<file path="config.mk">
export PLATFORM = ihp-sg13g2
export DESIGN_NAME = pulse_stretcher
export DESIGN_NICKNAME = d
export VERILOG_FILES = /design/src/rtl/pulse_stretcher.sv
export SDC_FILE = /design/constraint.sdc
export NUM_CORES = 1
export LEC_CHECK = 0
export BUFFER_PORTS_ARGS = -buffer_cell sg13g2_buf_2
export CORE_AREA = 25 25 88 91
export CTS_BUF_LIST = sg13g2_buf_8
export DETAILED_ROUTE_END_ITERATION = 10
export DIE_AREA = 0 0 113 116
export PLACE_DENSITY = 0.48
export SLEW_MARGIN = 20
export SYNTH_ARGS = -nofsm -noshare
export SYNTH_HDL_FRONTEND = slang
export SYNTH_SLANG_ARGS = --single-unit
</file>
<file path="constraint.sdc">
create_clock -name clk -period 3.3 [get_ports clk]
set_clock_uncertainty 0.15 [all_clocks]
set_input_delay 0.33 -clock clk [delete_from_list [all_inputs] [get_ports clk]]
set_output_delay 0.33 -clock clk [all_outputs]
set_load 0.05 [all_outputs]
</file>
<file path="src/rtl/pulse_stretcher.sv">
// Per-channel pulse-to-level stretcher: a trigger pulse holds level_o high for
// length_i cycles, then done_o strobes once in the first low cycle.
module pulse_stretcher #(
  parameter int WIDTH     = 1,
  parameter int CNT_W     = 8,
  parameter bit RETRIGGER = 1'b1
) (
  input  logic             clk,
  input  logic             resetn,
  input  logic [WIDTH-1:0] pulse_i,
  input  logic [CNT_W-1:0] length_i,
  output logic [WIDTH-1:0] level_o,
  output logic [WIDTH-1:0] done_o
);

  logic [WIDTH-1:0]            level_q, level_d;
  logic [WIDTH-1:0]            done_q, done_d;
  logic [WIDTH-1:0][CNT_W-1:0] cnt_q, cnt_d;
  logic                        len_nz;

  assign len_nz = (length_i != '0);

  always_comb begin
    level_d = level_q;
    done_d  = '0;
    cnt_d   = cnt_q;
    for (int c = 0; c < WIDTH; c++) begin
      if (!level_q[c]) begin
        if (pulse_i[c] && len_nz) begin
          level_d[c] = 1'b1;
          cnt_d[c]   = length_i - CNT_W'(1);
        end
      end else if (RETRIGGER && pulse_i[c] && len_nz) begin
        // cnt holds the remaining high cycles after the current one
        cnt_d[c] = length_i - CNT_W'(1);
      end else if (cnt_q[c] != '0) begin
        cnt_d[c] = cnt_q[c] - CNT_W'(1);
      end else begin
        level_d[c] = 1'b0;
        done_d[c]  = 1'b1;
      end
    end
  end

  always_ff @(posedge clk or negedge resetn) begin
    if (!resetn) begin
      level_q <= '0;
      done_q  <= '0;
      cnt_q   <= '0;
    end else begin
      level_q <= level_d;
      done_q  <= done_d;
      cnt_q   <= cnt_d;
    end
  end

  assign level_o = level_q;
  assign done_o  = done_q;

endmodule

</file>
### Word-level counts from Yosys, hierarchy flattened

Index checks and enable logic that the tools add are counted.

* word-level logic and storage cells: 22
* bits of input ports: 11
* register bits: 10

* reductions and logical operators: 6
* add/sub/neg operators: 2
* multiplexer cells: 11

Operators with widths (number)
* 8-bit 2-to-1 mux: 4
* 8-bit nonzero test: 2
* 8-bit by 1-bit subtractor with 8-bit output (second input constant): 2
* 1-bit 2-to-1 mux: 7
* 2-bit nonzero test: 2
* 2-bit AND reduction: 1
* 1-bit logical AND: 1

### Longest topological paths before layout

Gate-level depths: netlist of the first run.

* depth in word-level cells: 4
* depth in mapped cells: 6
* depth with buffers taken out: 5

### Worst setup path after synthesis of the first run

No wires, ideal clock.

* kind: flip-flop to flip-flop
* from: reg level_q (netlist: level_o)
* to: reg cnt_q[4] (netlist name)
* period minus slack after synthesis: 1289 ps
* cell stages (with the launch flop): 6
* slack: 2011 ps
* library setup time: 125 ps
* data arrival time: 1014 ps
* cells stage by stage: dfrbpq_1 -> nand2b_1 -> nor4_1 -> nor2b_1 -> a221oi_1 -> a21oi_1

* cells in the longest elaborated chain, start to end: 2

RTL lines
* start: declaration: line 16 `logic [WIDTH-1:0] level_q, level_d;`
* start signal: assignment: line 51 `level_q <= level_d;`
* 2-bit nonzero test (no line)
* 2-bit AND reduction (no line)
* end signal: assignment: line 53 `cnt_q <= cnt_d;`
* end: declaration: line 18 `logic [WIDTH-1:0][CNT_W-1:0] cnt_q, cnt_d;`

Several ways; a longest one is shown, not always the timed one.
A chain may end at the register's enable or synchronous reset.

### Final worst setup path of the first run

* from: in length_i[0]
* to: reg cnt_q[6] (netlist name)

* cells in the longest elaborated chain, start to end: 4

RTL lines
* start: declaration: line 11 `input logic [CNT_W-1:0] length_i,`
* branches (longest 4 deep; another with 8-bit by 1-bit subtractor with 8-bit output)

Several ways; the timed one is not identified. The select of a mux whose other input is x is not followed.

==> impl_metrics.py, run 1 <==
metrics = {
    "status": {
        "status": "complete, no violations",
    },
    "cells_and_area": {
        "antenna_cells": 0,
        "area_growth_pct": 14.5,
        "final_area_um2": 1420,
        "seq_area_um2": 490,
        "stdcell_count": 104,
        "fin_util_pct": 35.3,
        "drive_above_1_share_pct": 18.3,
        "multi_input_area_um2": 693,
        "nNetsFinal": 117,
        "fillCellCount": 267,
    },
    "sta": {
        "setup_viol": 0,
        "setup_tns_ns": 0,
        "tightestPinTransition_ns": 0.380,
        "hold_ws_ns": 0.169,
        "fmax_mhz": 700,
        "drv_fanout": 0,
        "report.final.slew_viol_count": 0,
        "maxSlewHeadroom_pct": 84.9,
        "min_period_ns": 1.43,
        "rsz0062_at_grt": "no",
        "finalHoldViolCount": 0,
        "finalCritPeriodShare_pct": 43.3,
        "fin_ws_ns": 1.87,
    },
    "synthesis": {
        "synth_compound_area_share_pct": 22.9,
        "synth_comb_area_leader": "simple AND/OR/NAND/NOR gates",
        "synth_top_cell_by_area": "dfrbpq_1",
        "synth_cell_types": 23,
        "seq_area_frac_synth_pct": 39.6,
        "ys.warnings.count": 1,
        "yosysTopAreaCellShare_pct": 39.6,
        "synthTopCellsByArea": "dfrbpq_1 40%, a21oi_1 7.3%, nor2_1 5.9%, o21ai_1 5.9%, a221oi_1 4.7%",
        "synthSimpleGateAreaFrac_pct": 32.0,
        "synth_mux_area_share_pct": 0,
        "netlist_top_cells_count": "10 x a21oi_1, 10 x dfrbpq_1, 10 x nor2_1",
        "ys_dominant_reg_cell": "dfrbpq_1",
        "avgSynthCellArea_um2": 14.1,
        "synth_cells": 88,
        "yosys_register_bits": 10,
        "synthXorXnorAreaFrac_pct": 1.17,
        "syn_area_um2": 1240,
        "syn_nets": 99,
    },
    "flow_run": {
        "cap_violations": 0,
    },
    "floorplan": {
        "start_util_pct": 30.9,
        "tap_cells": 0,
        "dieArea_um2": 13100,
        "die-width_um": 113,
        "die_h_um": 116,
        "core_um2": 4010,
        "pin_count": 13,
        "row_count": 17,
    },
    "route": {
        "drt-total-wl_um": 2520,
        "ant_nets": 0,
        "drt_iter0_markers": 56,
        "drt-wirelength-per-cell_um": 24.2,
        "vias": 672,
        "viasPerCell": 6.46,
        "drc": 0,
        "dr.pass1.iters": 4,
    },
    "place": {
        "portBuffers": 12,
        "post_dp_cell_area_um2": 1350,
        "dp.cells": 101,
        "gp_congestion": 0.484,
        "post-dp-hpwl_um": 2100,
        "preCtsSetupSlack_ns": 1.74,
    },
    "power": {
        "ir_drop_mv": 1.09,
        "p_leak_nw": 168,
        "power_density_nw_per_um2": 226,
        "total_power_uw": 320,
    },
    "grt": {
        "grt_max_degree": 9,
        "grt.overflow.total": 0,
        "antenna_found_initial": 0,
        "track_usage_pct": 2.78,
        "grt_pass1_wl_um": 3910,
        "grt_pass1_vias": 663,
    },
    "worst_setup_path": {
        "arrival_ns": 1.27,
        "crit_path_end_kind": "register",
        "crit_type": "in -> reg",
        "cp.required_ns": 3.14,
        "critPathLaunchType": "input pin",
        "cp_max_fo": 6,
    },
    "clocking": {
        "ctsHoldBuffers": 0,
        "htreeDepth": 1,
        "cts_made_buffers": 3,
        "clock_latency_ns": 0.12,
        "cts_resized": 0,
        "cts_max_path_buffers": 2,
        "postCtsSetupBuffers": 0,
        "root_buffer": "buf_8",
        "cts.sinks": 10,
        "clk_pin_slew_ns": 0.02,
        "cts_tree": "done",
    },
    "min_path": {
        "min_path_type": "reg -> reg",
    },
}
## worst max-delay path, stage by stage
cell	delay, ns
buf_2	0.08
nor3_2	0.18
nand3_1	0.22
and2_1	0.17
buf_1	0.14
a21o_1	0.13
o21ai_1	0.04
## cells in the final DEF, fill, tap and decap left out, drive strengths merged
cell type and n:
buf 18, a21oi 11, nor2 10, dfrbpq 10
o21ai 8, nor3 7, inv 6, nor2b 6
and2 5, nand2b 4, a221oi 4, nand3b 3
nand2 3, a22oi 2, a21o 2, or4 1
nand3 1, xnor2 1, nor4 1, or3 1
## worst paths after layout
kind	from	end	slack [ns]	cells past startpoint
hold / removal	cnt_q[5]	cnt_q[5]	0.17	2
max in group asynchronous	resetn	done_o	2.49	2
setup reg to reg	level_o	cnt_q[3]	1.95	4
min in group asynchronous	resetn	cnt_q[1]	0.25	1
setup / recovery	length_i[0]	cnt_q[6]	1.87	7
hold reg to reg	cnt_q[5]	cnt_q[5]	0.17	2
## cell type report
class | instances | area share (%)
Multi-Input combinational cell | 70 | 48.9
Sequential cell | 10 | 34.6
Inverter | 6 | 2.30
Timing Repair Buffer | 15 | 9.22
Clock buffer | 3 | 4.99
## sequential cells by signal, summed over array words and instances, names as in the netlist
signal,count
level_o,1
done_o,1
cnt_q,8
## routing by layer
layer / track usage [%] / vias up / wire length (µm)
Metal1: - / 356 / -
Metal2: 6.08 / 302 / 1180
Metal3: 5.10 / 14 / 1270
Metal4: 0 / 0 / 61
Metal5: 0 / - / 0
## power breakdown
| part | total [mW] | internal [mW] | switching, mW |
|---|---|---|---|
| registers | 0.183 | 0.175 | 0.00836 |
| logic | 0.0409 | 0.0194 | 0.0215 |
| clock network | 0.0954 | 0.0668 | 0.0285 |
| total | 0.320 | 0.261 | 0.0583 |
## cell families after synthesis
family          after synthesis
xor+xnor                      1
compound gates               27
buf+inv                       8
flops                        10
simple gates                 42
No activity file was read; power rests on OpenSTA's default activity.
==> inputs of run 2 (changes only) <==
==> constraint.sdc (replaced) <==
create_clock -name clk -period 1.34 [get_ports clk]
set_clock_uncertainty 0.15 [all_clocks]
set_input_delay 0.134 -clock clk [delete_from_list [all_inputs] [get_ports clk]]
set_output_delay 0.134 -clock clk [all_outputs]
set_load 0.05 [all_outputs]
==> run 2 against run 1 <==
- core utilization up 1.3 points
- die area unchanged
- setup slack worse by 1.7 ns
- first-iteration DRC count down 55%
- final cell count up 6.7%
- global-route usage up 0.24 points
- total power up 150%
- critical path type is now reg -> reg
==> impl_metrics.py, run 2 (synthesis results as in run 1) <==
metrics = {
    "clocking": {
        "cts_made_buffers": 3,
        "cts_resized": 0,
        "cts_tree": "done",
        "cts.sinks": 10,
        "clock_latency_ns": 0.12,
        "cts_max_path_buffers": 2,
        "clk_pin_slew_ns": 0.02,
        "root_buffer": "buf_8",
        "postCtsSetupBuffers": 0,
        "htreeDepth": 1,
        "ctsHoldBuffers": 0,
    },
    "power": {
        "p_leak_nw": 165,
        "total_power_uw": 796,
        "power_density_nw_per_um2": 542,
        "ir_drop_mv": 1.77,
    },
    "worst_setup_path": {
        "crit_type": "reg -> reg",
        "r2r.worst_path.cells": 5,
        "cp.required_ns": 1.18,
        "arrival_ns": 1.04,
        "cp_max_fo": 4,
        "r2r_slack_ns": 0.14,
        "reg2reg_to": "cnt_q[5]",
        "crit_path_end_kind": "register",
        "critPathLaunchType": "register",
        "critPathLaunch": "cnt_q[3]",
        "r2r-start": "cnt_q[3]",
    },
    "route": {
        "dr.pass1.iters": 4,
        "vias": 722,
        "ant_nets": 0,
        "drt_iter0_markers": 25,
        "drt-total-wl_um": 2730,
        "viasPerCell": 6.50,
        "drt-wirelength-per-cell_um": 24.6,
        "drc": 0,
    },
    "floorplan": {
        "die_h_um": 116,
        "core_um2": 4010,
        "start_util_pct": 30.9,
        "row_count": 17,
        "dieArea_um2": 13100,
        "die-width_um": 113,
        "tap_cells": 0,
        "pin_count": 13,
    },
    "cells_and_area": {
        "antenna_cells": 0,
        "layout_commonest_cell": "buf_2",
        "drive_above_1_share_pct": 17.1,
        "regMostFlops": "cnt_q",
        "largest_reg_flops": 8,
        "final_cell_mix": "12 x buf_2, 10 x nor2_1, 10 x a21oi_1, 10 x dfrbpq_1, 10 x buf_1",
        "nNetsFinal": 124,
        "area_growth_pct": 18.6,
        "final_area_um2": 1470,
        "fillCellCount": 265,
    },
    "place": {
        "portBuffers": 12,
        "gp_congestion": 0.483,
        "post_dp_cell_area_um2": 1400,
        "post-dp-hpwl_um": 2250,
    },
    "sta": {
        "setup_tns_ns": 0,
        "finalHoldViolCount": 0,
        "min_period_ns": 1.20,
        "fmax_mhz": 833,
        "report.final.slew_viol_count": 0,
        "maxSlewHeadroom_pct": 84.2,
        "setup_viol": 0,
        "finalCritPeriodShare_pct": 89.6,
        "tightestPinTransition_ns": 0.395,
        "hold_ws_ns": 0.0412,
        "drv_fanout": 0,
        "rsz0062_at_grt": "no",
    },
    "grt": {
        "grt_pass1_wl_um": 4380,
        "grt_pass1_vias": 747,
        "track_usage_pct": 3.02,
        "grt_max_degree": 8,
        "grt.overflow.total": 0,
        "antenna_found_initial": 0,
    },
    "min_path": {
        "hold_start": "length_i[0]",
        "hold_path_end": "cnt_q[0]",
        "min_path_type": "in -> reg",
        "whs_path_depth": 2,
    },
    "status": {
        "status": "complete, no violations",
    },
    "flow_run": {
        "cap_violations": 0,
    },
}
run 2: cell types whose count changed in the layout (fill, tap and decap cells not counted):
cell / before / now
buf_1: 3 / 10
run 2: layout make-up:
type	instances	area [µm²]	area share, %
inverter	6	32.7	2.22
multi-input combinational	70	693	47.2
sequential	10	490	33.4
timing repair buffer	22	181	12.4
clock buffer	3	70.8	4.82
run 2: power breakdown:
group          internal, mW  switching [mW]  total [mW]
sequential            0.431          0.0139       0.445
clock                 0.164          0.0699       0.235
combinational        0.0521          0.0644       0.117
run 2: worst max-delay path, cell delays in order (launching register included):
cell and delay [ns]:
dfrbpq_1 0.19, or4_1 0.22, nor3_1 0.22, nor2b_1 0.16, nor2_1 0.04, o21ai_1 0.09
run 2: stage by stage:
stage | util, % | setup WS (ns) | cells
2_1_floorplan | - | 0.0509 | 88
3_3_place_gp | 34.8 | 0.146 | 108
3_5_place_dp | 34.8 | 0.148 | 108
4_1_cts | 36.6 | 0.138 | 111
5_1_grt | 36.6 | 0.0181 | 111
6_report | 36.6 | 0.139 | 111
run 2: worst max path at each step:
stage,end,slack [ns],cells after the start
floorplan,cnt_q[4],0.05,5
global placement,cnt_q[6],0.15,5
detailed placement,cnt_q[6],0.15,5
CTS,cnt_q[6],0.14,5
global route,cnt_q[6],0.02,5
finish,cnt_q[5],0.14,5
run 2: routing by layer:
metal   track usage [%]  share of wire (%)  wire length (µm)
Metal5                0                  0                 0
Metal2             6.72                 45              1240
Metal4                0                2.8                76
Metal3             5.46                 52              1420
==> inputs of run 3 (changes only) <==
--- a/config.mk
+++ b/config.mk
@@ -6,10 +6,10 @@
 export NUM_CORES = 1
 export LEC_CHECK = 0
 export BUFFER_PORTS_ARGS = -buffer_cell sg13g2_buf_2
-export CORE_AREA = 25 25 88 91
+export CORE_AREA = 22 22 85 88
 export CTS_BUF_LIST = sg13g2_buf_8
 export DETAILED_ROUTE_END_ITERATION = 10
-export DIE_AREA = 0 0 113 116
+export DIE_AREA = 0 0 107 110
 export PLACE_DENSITY = 0.48
 export SLEW_MARGIN = 20
 export SYNTH_ARGS = -nofsm -noshare
==> run 3 against run 2 <==
- clock power up 2%
- total power down 0.25%
- core utilization down 0.82 points
- sequential share of layout area up 0.50 points
- clock-buffer cell count unchanged
- via count down 5.8%
- global-route usage up 0.42 points
- critical path type unchanged
- critical endpoint is now cnt_q[6]
==> impl_metrics.py, run 3 (synthesis results as in run 1) <==
metrics = {
    "sta": {
        "fmax_mhz": 797,
        "maxSlewHeadroom_pct": 85.8,
        "report.final.slew_viol_count": 0,
        "setup_viol": 0,
        "finalHoldViolCount": 0,
        "drv_fanout": 0,
        "finalCritPeriodShare_pct": 93.6,
        "tightestPinTransition_ns": 0.356,
        "rsz0062_at_grt": "no",
        "min_period_ns": 1.25,
        "setup_tns_ns": 0,
    },
    "power": {
        "p_leak_nw": 166,
        "ir_drop_mv": 2.27,
        "total_power_uw": 794,
        "power_density_nw_per_um2": 549,
    },
    "cells_and_area": {
        "final_cell_mix": "12 x buf_2, 10 x nor2_1, 10 x a21oi_1, 10 x dfrbpq_1, 8 x o21ai_1",
        "largest_reg_flops": 8,
        "nNetsFinal": 121,
        "fin_util_pct": 35.8,
        "layout_commonest_cell": "buf_2",
        "area_growth_pct": 16.9,
        "antenna_cells": 0,
        "regMostFlops": "cnt_q",
        "drive_above_1_share_pct": 17.6,
    },
    "worst_setup_path": {
        "path_buf_inv": 0,
        "arrival_ns": 1.10,
        "cp_max_fo": 6,
        "cp.required_ns": 1.19,
        "crit_chain": "or4_1, nor3_1, nand3b_1, a21o_1, o21ai_1",
        "crit_type": "reg -> reg",
        "crit_path_top_delay_cell": "nor3_1",
        "slowest_delay_ns": 0.24,
        "critPathTopFamily": "simple AND/OR/NAND/NOR gates",
        "crit_path_end_kind": "register",
        "critPathLaunchType": "register",
    },
    "route": {
        "drt_iter0_markers": 74,
        "dr.pass1.iters": 4,
        "drc": 0,
        "drt-wirelength-per-cell_um": 23.8,
        "ant_nets": 0,
        "viasPerCell": 6.30,
        "vias": 680,
        "drt-total-wl_um": 2570,
    },
    "floorplan": {
        "die-width_um": 107,
        "tap_cells": 0,
        "die_h_um": 110,
        "dieArea_um2": 11800,
        "row_count": 17,
        "start_util_pct": 30.6,
        "pin_count": 13,
        "core_um2": 4040,
    },
    "status": {
        "status": "complete, no violations",
    },
    "min_path": {
        "min_path_type": "in -> reg",
    },
    "grt": {
        "antenna_found_initial": 0,
        "track_usage_pct": 3.44,
        "grt_max_degree": 9,
        "grt_pass1_wl_um": 4310,
        "grt_pass1_vias": 686,
        "grt.overflow.total": 0,
    },
    "clocking": {
        "htreeDepth": 1,
        "clk_pin_slew_ns": 0.03,
        "cts.sinks": 10,
        "ctsHoldBuffers": 0,
        "postCtsSetupBuffers": 0,
        "cts_max_path_buffers": 2,
        "cts_made_buffers": 3,
        "clock_latency_ns": 0.12,
        "cts_resized": 0,
        "cts_tree": "done",
        "root_buffer": "buf_8",
    },
    "flow_run": {
        "cap_violations": 0,
    },
    "place": {
        "post-dp-hpwl_um": 2100,
        "portBuffers": 12,
        "gp_congestion": 0.500,
    },
}
run 3: final timing paths:
| check | from | end | slack [ns] | cells past startpoint |
|---|---|---|---|---|
| setup / recovery | cnt_q[2] | cnt_q[6] | 0.09 | 5 |
| hold / removal | length_i[0] | cnt_q[0] | 0.04 | 2 |
| setup reg to reg | cnt_q[2] | cnt_q[6] | 0.09 | 5 |
| hold reg to reg | cnt_q[5] | cnt_q[5] | 0.17 | 2 |
| max in group asynchronous | resetn | done_o | 0.73 | 2 |
| min in group asynchronous | resetn | cnt_q[7] | 0.09 | 1 |
run 3: cell type report:
type,count,area (µm²)
Fill cell,278,2590
Multi-Input combinational cell,70,693
Sequential cell,10,490
Timing Repair Buffer,19,160
Clock buffer,3,70.8
Inverter,6,32.7
run 3: metrics by stage:
step	instances	hold slack, ns	cell area (µm²)	worst slack [ns]
finish	108	0.0405	1450	0.0858
detailed placement	105	0.165	1380	0.119
global placement	105	0.169	1380	0.146
CTS	108	0.0427	1450	0.102
global route	108	0.0540	1450	0.00384
floorplan	88	0.0567	1240	0.0509
run 3: report_power, final:
| part | switching (mW) | total [mW] | internal [mW] |
|---|---|---|---|
| logic | 0.0538 | 0.103 | 0.0491 |
| registers | 0.0196 | 0.450 | 0.431 |
| clock network | 0.0757 | 0.240 | 0.165 |
| total | 0.149 | 0.794 | 0.644 |
run 3: layer usage:
layer	vias to the layer above	track usage (%)	wire (µm)
Metal5	-	0	0
Metal3	12	5.45	1210
Metal1	363	-	-
Metal4	0	0	58
Metal2	305	8.66	1300
